==> src/rtl/pipe2pull_pkg.sv <==
// ---------------------------------------------------------------------------
// pipe2pull_pkg
//
// Purpose:
//   Shared helpers for the pipe2pull block and its storage sub-module.
//
// Contents:
//   ptrWidth(depth) - number of bits needed to address 'depth' entries.
//                     Returns at least 1 so that a degenerate depth still
//                     yields a legal vector width.
// ---------------------------------------------------------------------------
package pipe2pull_pkg;

    // Address width for a buffer of the given depth. The depth does not have
    // to be a power of two, so pointers wrap explicitly rather than by
    // natural overflow.
    function automatic int ptrWidth(input int depth);
        return (depth > 1) ? $clog2(depth) : 1;
    endfunction

endpackage

==> src/rtl/pipe2pull_pull_ram.sv <==
// ---------------------------------------------------------------------------
// pull_ram
//
// Purpose:
//   DEPTH x WIDTH register array with one synchronous write port and one
//   registered read port. The read register is the pull-side data output:
//   it only changes when a read is enabled and holds its value otherwise.
//
// Ports:
//   clock    in   rising-edge clock
//   resetn   in   asynchronous active-low reset (clears the read register)
//   i_wen    in   write enable
//   i_waddr  in   write address
//   i_wdata  in   write data
//   i_ren    in   read enable
//   i_raddr  in   read address
//   o_rdata  out  registered read data
// ---------------------------------------------------------------------------
module pull_ram
    import pipe2pull_pkg::*;
#(
    parameter int WIDTH  = 8,
    parameter int DEPTH  = 4,
    parameter int ADDR_W = ptrWidth(DEPTH)
)
(
    input  logic              clock,
    input  logic              resetn,
    input  logic              i_wen,
    input  logic [ADDR_W-1:0] i_waddr,
    input  logic [WIDTH-1:0]  i_wdata,
    input  logic              i_ren,
    input  logic [ADDR_W-1:0] i_raddr,
    output logic [WIDTH-1:0]  o_rdata
);

    logic [WIDTH-1:0] r_mem [DEPTH];
    logic [WIDTH-1:0] r_rdata;

    // Storage array carries no reset: stale contents are never observable
    // because the controller only reads entries it has written since reset.
    always_ff @(posedge clock) begin
        if (i_wen) begin
            r_mem[i_waddr] <= i_wdata;
        end
    end

    // Output register: cleared by reset so the consumer sees zero until the
    // first real read, and held between reads.
    always_ff @(posedge clock or negedge resetn) begin
        if (!resetn) begin
            r_rdata <= '0;
        end else if (i_ren) begin
            r_rdata <= r_mem[i_raddr];
        end
    end

    assign o_rdata = r_rdata;

endmodule

==> src/rtl/pipe2pull.sv <==
// ---------------------------------------------------------------------------
// pipe2pull
//
// Purpose:
//   Converts a valid/ready pipe stream into a FIFO-style pull interface.
//   Words accepted on the pipe side are stored in a circular buffer; the
//   consumer asserts ordem while oempty is low and receives the word on
//   odata one clock later. Ordering is strict FIFO.
//
// Ports:
//   clock      in   rising-edge clock
//   resetn     in   asynchronous active-low reset
//   idata      in   pipe input data
//   ivalid     in   pipe input valid
//   iready     out  pipe input ready (transfer on ivalid && iready)
//   odata      out  registered pull data, updated after an accepted read
//   oempty     out  high when no word is available
//   ordem      in   read enable from the consumer
//   level      out  number of stored words
//   underflow  out  sticky flag, set by a read request while empty
// ---------------------------------------------------------------------------
module pipe2pull
    import pipe2pull_pkg::*;
#(
    parameter int WIDTH       = 8,
    parameter int DEPTH       = 4,
    parameter int LEVEL_WIDTH = $clog2(DEPTH + 1)
)
(
    input  logic                   clock,
    input  logic                   resetn,
    input  logic [WIDTH-1:0]       idata,
    input  logic                   ivalid,
    output logic                   iready,
    output logic [WIDTH-1:0]       odata,
    output logic                   oempty,
    input  logic                   ordem,
    output logic [LEVEL_WIDTH-1:0] level,
    output logic                   underflow
);

    localparam int                     PTR_W      = ptrWidth(DEPTH);
    localparam logic [PTR_W-1:0]       LAST_PTR   = PTR_W'(DEPTH - 1);
    localparam logic [LEVEL_WIDTH-1:0] FULL_LEVEL = LEVEL_WIDTH'(DEPTH);

    logic [PTR_W-1:0]       r_wptr;
    logic [PTR_W-1:0]       r_rptr;
    logic [LEVEL_WIDTH-1:0] r_level;
    logic                   r_underflow;

    logic                   w_iready;
    logic                   w_oempty;
    logic                   w_itransfer;
    logic                   w_rtransfer;

    // Flow-control flags come only from the registered level, so there is no
    // combinational path from ivalid/ordem to iready/oempty. This also means
    // a word written into an empty buffer cannot be read in the same cycle,
    // and a read from a full buffer frees a slot only from the next cycle.
    assign w_iready    = (r_level != FULL_LEVEL);
    assign w_oempty    = (r_level == '0);
    assign w_itransfer = ivalid && w_iready;
    assign w_rtransfer = ordem && !w_oempty;

    // Pointers, occupancy and the sticky underflow flag. Pointers wrap
    // explicitly at DEPTH-1 because DEPTH need not be a power of two. The
    // level cannot leave 0..DEPTH since the transfers are gated by the flags.
    always_ff @(posedge clock or negedge resetn) begin
        if (!resetn) begin
            r_wptr      <= '0;
            r_rptr      <= '0;
            r_level     <= '0;
            r_underflow <= 1'b0;
        end else begin
            if (w_itransfer) begin
                r_wptr <= (r_wptr == LAST_PTR) ? '0 : r_wptr + PTR_W'(1);
            end
            if (w_rtransfer) begin
                r_rptr <= (r_rptr == LAST_PTR) ? '0 : r_rptr + PTR_W'(1);
            end
            r_level <= r_level + LEVEL_WIDTH'(w_itransfer)
                               - LEVEL_WIDTH'(w_rtransfer);
            if (ordem && w_oempty) begin
                r_underflow <= 1'b1;
            end
        end
    end

    pull_ram #(
        .WIDTH  (WIDTH),
        .DEPTH  (DEPTH),
        .ADDR_W (PTR_W)
    ) u_ram (
        .clock   (clock),
        .resetn  (resetn),
        .i_wen   (w_itransfer),
        .i_waddr (r_wptr),
        .i_wdata (idata),
        .i_ren   (w_rtransfer),
        .i_raddr (r_rptr),
        .o_rdata (odata)
    );

    assign iready    = w_iready;
    assign oempty    = w_oempty;
    assign level     = r_level;
    assign underflow = r_underflow;

endmodule

==> config.mk <==
export PLATFORM = ihp-sg13g2
export DESIGN_NAME = pipe2pull
export DESIGN_NICKNAME = d
export VERILOG_FILES = /design/src/rtl/pipe2pull_pkg.sv /design/src/rtl/pipe2pull_pull_ram.sv /design/src/rtl/pipe2pull.sv
export SDC_FILE = /design/constraint.sdc
export NUM_CORES = 1
export LEC_CHECK = 0
export BUFFER_PORTS_ARGS = -buffer_cell sg13g2_buf_2
export CAP_MARGIN = 0
export CORE_MARGIN = 20
export CORE_UTILIZATION = 30
export DETAILED_ROUTE_END_ITERATION = 8
export PLACE_DENSITY_LB_ADDON = 0.3
export SLEW_MARGIN = 20
export SYNTH_ARGS = -nofsm -noshare
export SYNTH_HDL_FRONTEND = slang
export SYNTH_SLANG_ARGS = --single-unit
==> constraint.sdc <==
create_clock -name clock -period 2.9 [get_ports clock]
set_clock_uncertainty 0.05 [all_clocks]
set_input_delay 0.435 -clock clock [delete_from_list [all_inputs] [get_ports clock]]
set_output_delay 0.435 -clock clock [all_outputs]
set_load 0.005 [all_outputs]
==> metrics.txt, run 1 <==
GR Overflow Total 0; area post-placement 0.00427 mm²; Rows 29; IO Pins 26; H-tree depth 3; Post-Synthesis Cell Area 0.00387 mm²; synth top area cells dfrbpq_1 (61%), mux2_1 (19%), mux4_1 (7.9%); Yosys warning count 1; Hold WS 0.237 ns; Initial DRC Count 55; final setup vio count 0; largest net degree at the start of global routing 9; final-report max-slew violation count 0; Worst-Skew Late Latency 0.23 ns; fin worst setup slack 1.53 ns; Final Cell Area 0.00440 mm²; WL Metal4 0 µm; Via density 5.78; Synth Instances 137; hold_buf cts 0; post-DP HPWL 4370 µm; Initial Util 0.312; Pwr Density 540 mW/mm²; drt first pass iters 3; Routed WL per cell 29.0 µm; Place WS 1.35 ns; clock-pin slew on the worst setup and hold paths 0.04 ns; Total Power 2.38 mW; Yosys top cell area share 0.608; top layer in use Metal3; core footprint 0.0124 mm²; run status complete, no violations; PortBufs 25; most common cell after layout, fill and taps aside dfrbpq_1; Num CTS Buffers 9; ANT nets after route 0; CP startpoint kind flip-flop; Slew HR 0.811; vias in the first global route 1394; CP required 2.97 ns; CTS tree built; Synth cell types 29; total global-route track usage 0.0376; commonest non-fill, non-tap cells in the layout dfrbpq_1 (48), mux2_1 (41), tiehi (32), buf_2 (25), buf_4 (9); clk sinks 48; Chip Width 154 µm; max-fanout violation count 0; Ant. Diodes 0; DRC violations left 0; Non-Filler Instances 203; placed cells 194; Sum Neg Setup Slack 0 ns; Tmin final 1.37 ns; Metal3 Wirelength 2890 µm; synthesized flop and latch total 48; final WL 5880 µm; CP Class flip-flop to flip-flop; syn avg cell area 28.2 µm²; initial antenna violation count 0; dominant cell type by area after synthesis dfrbpq_1; wl on Metal2 3000 µm; Final Cycle Share 0.471; Static Leak 526 nW; Setup Fix Bufs, Post-CTS 0; peak supply drop 6.78 mV; PostCTS Resize Cnt 0; CP Data Arrival Time 1.43 ns; fmax 0.732 GHz; synth-to-layout area growth 13.6%; unrepaired setup endpoints after global routing no; clk root buf buf_4; MaxCap Viol Count 0; Slew @ Worst Pin 0.475 ns; first-pass GRT wire length 9480 µm; die area 0.0236 mm²; chip height 154 µm; Final Core Density 0.354; CP endpoint kind flip-flop; Worst Path Max Fanout 8; sequential area share after synthesis 0.608; gpl congestion 0.480; # Taps 0; nets 217; Hold Path Depth 1; FF-to-FF path depth 5; layout cell share with drive strength beyond 1 0.192; final hold violation count 0; via count 1173; Hold Crit Class flip-flop to flip-flop; Clock Path Buffers 2
==> state kept, by name, summed over array words and instances (netlist names) <==
signal         cells
r_wptr             2
underflow          1
level              3
r_rptr             2
u_ram.r_mem       32
u_ram.o_rdata      8
==> Yosys cell counts, drive strengths merged <==
cell type / n
mux4: 8
a21o: 2
nor2: 2
a21oi: 4
a221oi: 1
or3: 1
buf: 7
inv: 2
nand2b: 2
xor2: 1
o21ai: 1
nor3: 2
and4: 1
nor2b: 3
nand3b: 1
tiehi: 1
nand2: 4
xnor2: 4
dfrbpq: 48
nand4: 1
mux2: 41
==> per-layer routing <==
layer	GRT usage	up-vias
Metal4	0	0
Metal1	-	649
Metal3	0.0666	0
Metal5	0	-
Metal2	0.0858	524
==> cell families after synthesis <==
group / after synthesis / share of synthesized area
AOI/OAI and AO/OA: 8 / 0.0239
xor gates and xnor gates: 5 / 0.0188
buffers and inverters: 9 / 0.0323
DFF: 48 / 0.608
muxes: 49 / 0.271
other: 1 / 0.00188
and+or+nand+nor: 17 / 0.0445
==> power by group <==
group / internal [mW] / total, mW / switching, mW
Sequential: 1.35 / 1.48 / 0.130
Clock: 0.114 / 0.255 / 0.140
Combinational: 0.429 / 0.643 / 0.214
Total: 1.89 / 2.38 / 0.484
==> path summary, 6_finish.rpt <==
| kind | from | end | slack (ns) |
|---|---|---|---|
| setup / recovery | level[1] | u_ram.r_mem[2][6] | 1.53 |
| hold / removal | underflow | underflow | 0.24 |
| setup reg to reg | level[1] | u_ram.r_mem[2][6] | 1.53 |
| hold reg to reg | underflow | underflow | 0.24 |
| max in group asynchronous | resetn | underflow | 1.94 |
| min in group asynchronous | resetn | u_ram.o_rdata[6] | 0.37 |
==> worst max-delay path, cell delays in order (launching register included) <==
cell,delay [ns]
dfrbpq_1,0.27
nor2_2,0.08
nand2_1,0.07
nand4_1,0.38
buf_1,0.24
mux2_1,0.16
==> layout make-up <==
type | count | area (µm²)
Tie cell | 32 | 232
Multi-Input combinational cell | 79 | 1390
Clock buffer | 9 | 131
Inverter | 2 | 10.9
Sequential cell | 48 | 2350
Timing Repair Buffer | 33 | 285
Fill cell | 766 | 8020
Note: power is estimated with default switching activity, not from simulation.
==> run 2: changes to the inputs <==
Clock period 2.9 ns to 1.1 ns, I/O delays scaled along.
==> metrics.txt, run 2 (synthesized netlist as in run 1, its figures left out) <==
run status complete, no violations (unchanged); Place WS 0.0583 ns (was 1.35 ns); core footprint 0.0124 mm² (unchanged); max-fanout violation count 0 (unchanged); Final Cycle Share 0.929 (was 0.471); wl on Metal2 3020 µm (was 3000 µm); Tmin final 1.02 ns (was 1.37 ns); Hold Crit Class primary input to flip-flop (was flip-flop to flip-flop); total global-route track usage 0.0374 (was 0.0376); crit path cell chain nand2_1 > a21oi_2 > nor2b_1 > buf_8 > mux2_1 (was nor2_2 > nand2_1 > nand4_1 > buf_1 > mux2_1); CP Data Arrival Time 1.08 ns (was 1.43 ns); final-report max-slew violation count 0 (unchanged); Clock Path Buffers 2 (unchanged); largest net degree at the start of global routing 9 (unchanged); MaxCap Viol Count 0 (unchanged); fin worst setup slack 0.0783 ns (was 1.53 ns); CP startpoint kind flip-flop (unchanged); Ant. Diodes 0 (unchanged); Num CTS Buffers 9 (unchanged); Total Power 6.34 mW (was 2.38 mW); Chip Width 154 µm (unchanged); area post-placement 0.00435 mm² (was 0.00427 mm²); vias in the first global route 1370 (was 1394); H-tree depth 3 (unchanged); # Taps 0 (unchanged); Slew @ Worst Pin 0.253 ns (was 0.475 ns); clock-pin slew on the worst setup and hold paths 0.05 ns (was 0.04 ns); Worst-Skew Late Latency 0.23 ns (about the same); most common cell after layout, fill and taps aside dfrbpq_1 (unchanged); Hold WS 0.0996 ns (was 0.237 ns); PortBufs 25 (unchanged); Fillers 782 (was 766); final hold violation count 0 (unchanged); post-DP HPWL 4530 µm (was 4370 µm); placed cells 201 (was 194); Sum Neg Setup Slack 0 ns (unchanged); commonest non-fill, non-tap cells in the layout dfrbpq_1 (48), mux2_1 (41), tiehi (32), buf_2 (30), buf_4 (11) (was dfrbpq_1 (48), mux2_1 (41), tiehi (32), buf_2 (25), buf_4 (9)); hold_buf cts 0 (unchanged); via count 1178 (was 1173); CP max stage delay 0.22 ns (was 0.38 ns); clk sinks 48 (unchanged); CTS tree built (unchanged); Routed WL per cell 28.6 µm (was 29.0 µm); unrepaired setup endpoints after global routing no (unchanged); Biggest register u_ram.r_mem (unchanged); CP Class flip-flop to flip-flop (unchanged); gpl congestion 0.484 (was 0.480); Final Core Density 0.362 (was 0.354); CP endpoint kind flip-flop (unchanged); Pwr Density 1410 mW/mm² (was 540 mW/mm²); layout cell share with drive strength beyond 1 0.223 (was 0.192); WL Metal4 8 µm (was 0 µm); first-pass GRT wire length 9320 µm (was 9480 µm); max FFs per register 32 (unchanged); Static Leak 520 nW (was 526 nW); final WL 6030 µm (was 5880 µm); ANT nets after route 0 (unchanged); Worst Path Max Fanout 8 (unchanged); Rows 29 (unchanged); initial antenna violation count 0 (unchanged); IO Pins 26 (unchanged); Via density 5.58 (was 5.78); drt first pass iters 2 (was 3); synth-to-layout area growth 16.1% (was 13.6%); clk root buf buf_4 (unchanged); fmax 0.979 GHz (was 0.732 GHz); die area 0.0236 mm² (unchanged); final setup vio count 0 (unchanged); Initial Util 0.312 (unchanged); Final Cell Area 0.00449 mm² (was 0.00440 mm²); Initial DRC Count 46 (was 55); Critical Path Slowest Stage Cell dfrbpq_1 (was nand4_1); peak supply drop 8.74 mV (was 6.78 mV); Slew HR 0.899 (was 0.811); Non-Filler Instances 211 (was 203); DRC violations left 0 (unchanged); nets 225 (was 217); CP required 1.16 ns (was 2.97 ns); Metal3 Wirelength 3000 µm (was 2890 µm); chip height 154 µm (unchanged); GR Overflow Total 0 (unchanged)
[run 2: area by class of cell]
class                   count  area [µm²]  share of cell area
multi-input cells          79        1390               0.308
repair buffers             41         383              0.0852
flip-flops and latches     48        2350               0.523
tie cells                  32         232              0.0517
clock buffers               9         131              0.0291
inverters                   2        10.9             0.00242
[run 2: final timing paths]
kind / startpoint / end / slack [ns] / depth (start not counted)
setup / recovery: r_wptr[0] / u_ram.r_mem[1][3] / 0.08 / 5
hold / removal: idata[6] / u_ram.r_mem[1][6] / 0.1 / 2
setup reg to reg: r_wptr[0] / u_ram.r_mem[1][3] / 0.08 / 5
hold reg to reg: underflow / underflow / 0.24 / 1
max in group asynchronous: resetn / u_ram.o_rdata[3] / 0.65 / 2
min in group asynchronous: resetn / r_rptr[1] / 0.11 / 1
[run 2: worst max-delay path, delay by kind of cell (launching register included)]
family	cells	cell delay, ns
muxes	1	0.16
DFF	1	0.22
and+or+nand+nor	2	0.25
buffers and inverters	1	0.12
AOI/OAI and AO/OA	1	0.11
[run 2: power by group]
group	internal (mW)	switching [mW]
combinational	1.20	0.588
clock	0.300	0.349
sequential	3.56	0.350
[run 2: layer usage]
| metal | global-route usage | part of all wire | up-vias |
|---|---|---|---|
| Metal1 | - | - | 665 |
| Metal2 | 0.0814 | 0.50 | 511 |
| Metal3 | 0.0693 | 0.50 | 2 |
| Metal4 | 0 | 0.0013 | 0 |
| Metal5 | 0 | 0 | - |
[run 2: repair_timing]
| action | 4_1_cts | 5_1_grt |
|---|---|---|
| resized for setup | 0 | 0 |
| setup buffers | 0 | 1 |
| setup endpoints to repair | 0 | 8 |
==> run 3: changes to the inputs <==
Settings changed: CORE_ASPECT_RATIO from default to 1.2, REMOVE_ABC_BUFFERS from default to 1.
==> metrics.txt, run 3 (synthesized netlist as in run 1, its figures left out) <==
Tmin final 1.02 ns (about the same); reg2reg end u_ram.r_mem[0][2] (was u_ram.r_mem[1][3]); vias in the first global route 1366 (was 1370); peak supply drop 8.33 mV (was 8.74 mV); Hold Crit Class primary input to async pin (was primary input to flip-flop); area post-placement 0.00438 mm² (was 0.00435 mm²); Comb pwr share 0.286 (was 0.282); PortBufs 25 (unchanged); synth-to-layout area growth 16.7% (was 16.1%); Sw Share 0.203 (about the same); clock-pin slew on the worst setup and hold paths 0.05 ns (about the same); final-report max-slew violation count 0 (unchanged); MaxCap Viol Count 0 (unchanged); Chip Width 144 µm (was 154 µm); max FFs per register 32 (unchanged); initial antenna violation count 0 (unchanged); Critical Path Slowest Stage Cell dfrbpq_1 (unchanged); via count 1188 (was 1178); Ant. Diodes 0 (unchanged); core footprint 0.0125 mm² (was 0.0124 mm²); final hold violation count 0 (unchanged); first-pass GRT wire length 9020 µm (was 9320 µm); largest net degree at the start of global routing 9 (unchanged); clk sinks 48 (unchanged); Rows 32 (was 29); CP Data Arrival Time 1.09 ns (was 1.08 ns); internal power 5.09 mW (was 5.06 mW); max-fanout violation count 0 (unchanged); clk root buf buf_4 (unchanged); Biggest register u_ram.r_mem (unchanged); FF-to-FF path depth 5 (unchanged); Slew @ Worst Pin 0.261 ns (was 0.253 ns); hold_buf cts 0 (unchanged); gpl congestion 0.465 (was 0.484); IO Pins 26 (unchanged); Hold WS 0.0483 ns (was 0.0996 ns); ANT nets after route 0 (unchanged); Initial DRC Count 44 (was 46); most common cell after layout, fill and taps aside dfrbpq_1 (unchanged); worst setup path end u_ram.r_mem[0][2] (was u_ram.r_mem[1][3]); Final Cycle Share 0.926 (was 0.929); CP max stage delay 0.23 ns (was 0.22 ns); worst reg2reg setup slack 0.08 ns (about the same); chip height 164 µm (was 154 µm); nets 224 (was 225); fmax 0.981 GHz (was 0.979 GHz); CP startpoint kind flip-flop (unchanged); clock share of power 0.104 (was 0.102); CP required 1.17 ns (was 1.16 ns); commonest non-fill, non-tap cells in the layout dfrbpq_1 (47), mux2_1 (41), tiehi (32), buf_2 (27), buf_4 (11) (was dfrbpq_1 (48), mux2_1 (41), tiehi (32), buf_2 (30), buf_4 (11)); Num CTS Buffers 9 (unchanged); die area 0.0236 mm² (about the same); # Taps 0 (unchanged); total global-route track usage 0.0373 (was 0.0374); Worst-Skew Late Latency 0.24 ns (was 0.23 ns); DRC violations left 0 (unchanged); CP Class flip-flop to flip-flop (unchanged); Slew HR 0.896 (was 0.899); switching power 1.30 mW (was 1.29 mW); final WL 5990 µm (was 6030 µm); GR Overflow Total 0 (unchanged); run status complete, no violations (unchanged); FF-to-FF Start level[1] (was r_wptr[0]); Routed WL per cell 28.5 µm (was 28.6 µm); CTS tree built (unchanged); post-DP HPWL 4350 µm (was 4530 µm); Clock Path Buffers 2 (unchanged); crit path cell chain nor2_2 > a21o_2 > or3_1 > buf_4 > mux2_1 (was nand2_1 > a21oi_2 > nor2b_1 > buf_8 > mux2_1); H-tree depth 3 (unchanged); Initial Util 0.310 (was 0.312); Via density 5.66 (was 5.58); layout cell share with drive strength beyond 1 0.224 (was 0.223); Final Core Density 0.362 (about the same); Pwr Density 1410 mW/mm² (about the same); drt first pass iters 4 (was 2); final setup vio count 0 (unchanged); Static Leak 519 nW (was 520 nW); CP endpoint kind flip-flop (unchanged); CP startpoint level[1] (was r_wptr[0]); Final Cell Area 0.00452 mm² (was 0.00449 mm²); unrepaired setup endpoints after global routing no (unchanged); Worst Path Max Fanout 8 (unchanged); Total Power 6.39 mW (was 6.34 mW); Seq pwr share 0.610 (was 0.616)
[run 3: changes by cell type in the layout (fill, tap and decap cells not counted), sizes merged]
cell | before | now
buf | 50 | 49
[run 3: power groups by stage]
stage,Sequential (mW),Clock [mW],Combinational (mW)
finish,3.90,0.664,1.82
global route,3.97,0.743,1.98
CTS,3.91,0.696,1.86
detailed placement,3.94,0,1.86
global placement,3.94,0,1.84
floorplan,3.92,0,1.21
[run 3: what timing repair did]
item / in CTS / in global routing
gates resized for setup: 0 / 1
setup buffers: 0 / 0
endpoints found under the setup margin: 0 / 1
[run 3: cell type report]
class / count / area (µm²)
clock buffers: 9 / 131
multi-input cells: 79 / 1390
repair buffers: 40 / 403
inverters: 2 / 10.9
flip-flops and latches: 48 / 2350
fillers: 791 / 7970
tie cells: 32 / 232
[run 3: layer usage]
metal | global-route usage | up-vias | routed length (µm)
Metal1 | - | 663 | -
Metal2 | 0.0863 | 521 | 3120
Metal3 | 0.0650 | 4 | 2860
Metal4 | 0 | 0 | 15
Metal5 | 0 | - | 0
[run 3: critical path: cells and delay by family, from the launching register on]
kind / cells / cell delay (ns)
compound gates: 1 / 0.16
mux: 1 / 0.14
simple gates: 2 / 0.21
buf+inv: 1 / 0.11
flops: 1 / 0.23
[run 3: how the worst min path moves through the flow]
stage / startpoint / cells after the start / to / slack [ns]
2_1_floorplan: resetn / 0 / level[0] / 0.21
3_3_place_gp: underflow / 1 / underflow / 0.22
3_5_place_dp: underflow / 1 / underflow / 0.23
4_1_cts: resetn / 1 / level[0] / 0.04
5_1_grt: resetn / 1 / level[0] / 0.03
6_report: resetn / 1 / level[0] / 0.05
[run 3: per-stage QoR]
step	setup slack (ns)	cells	TNS, ns
2_1_floorplan	-0.102	161	-1.44
3_3_place_gp	0.0914	201	0
3_5_place_dp	0.0735	201	0
4_1_cts	0.0220	210	0
5_1_grt	0.0112	210	0
6_report	0.0811	210	0
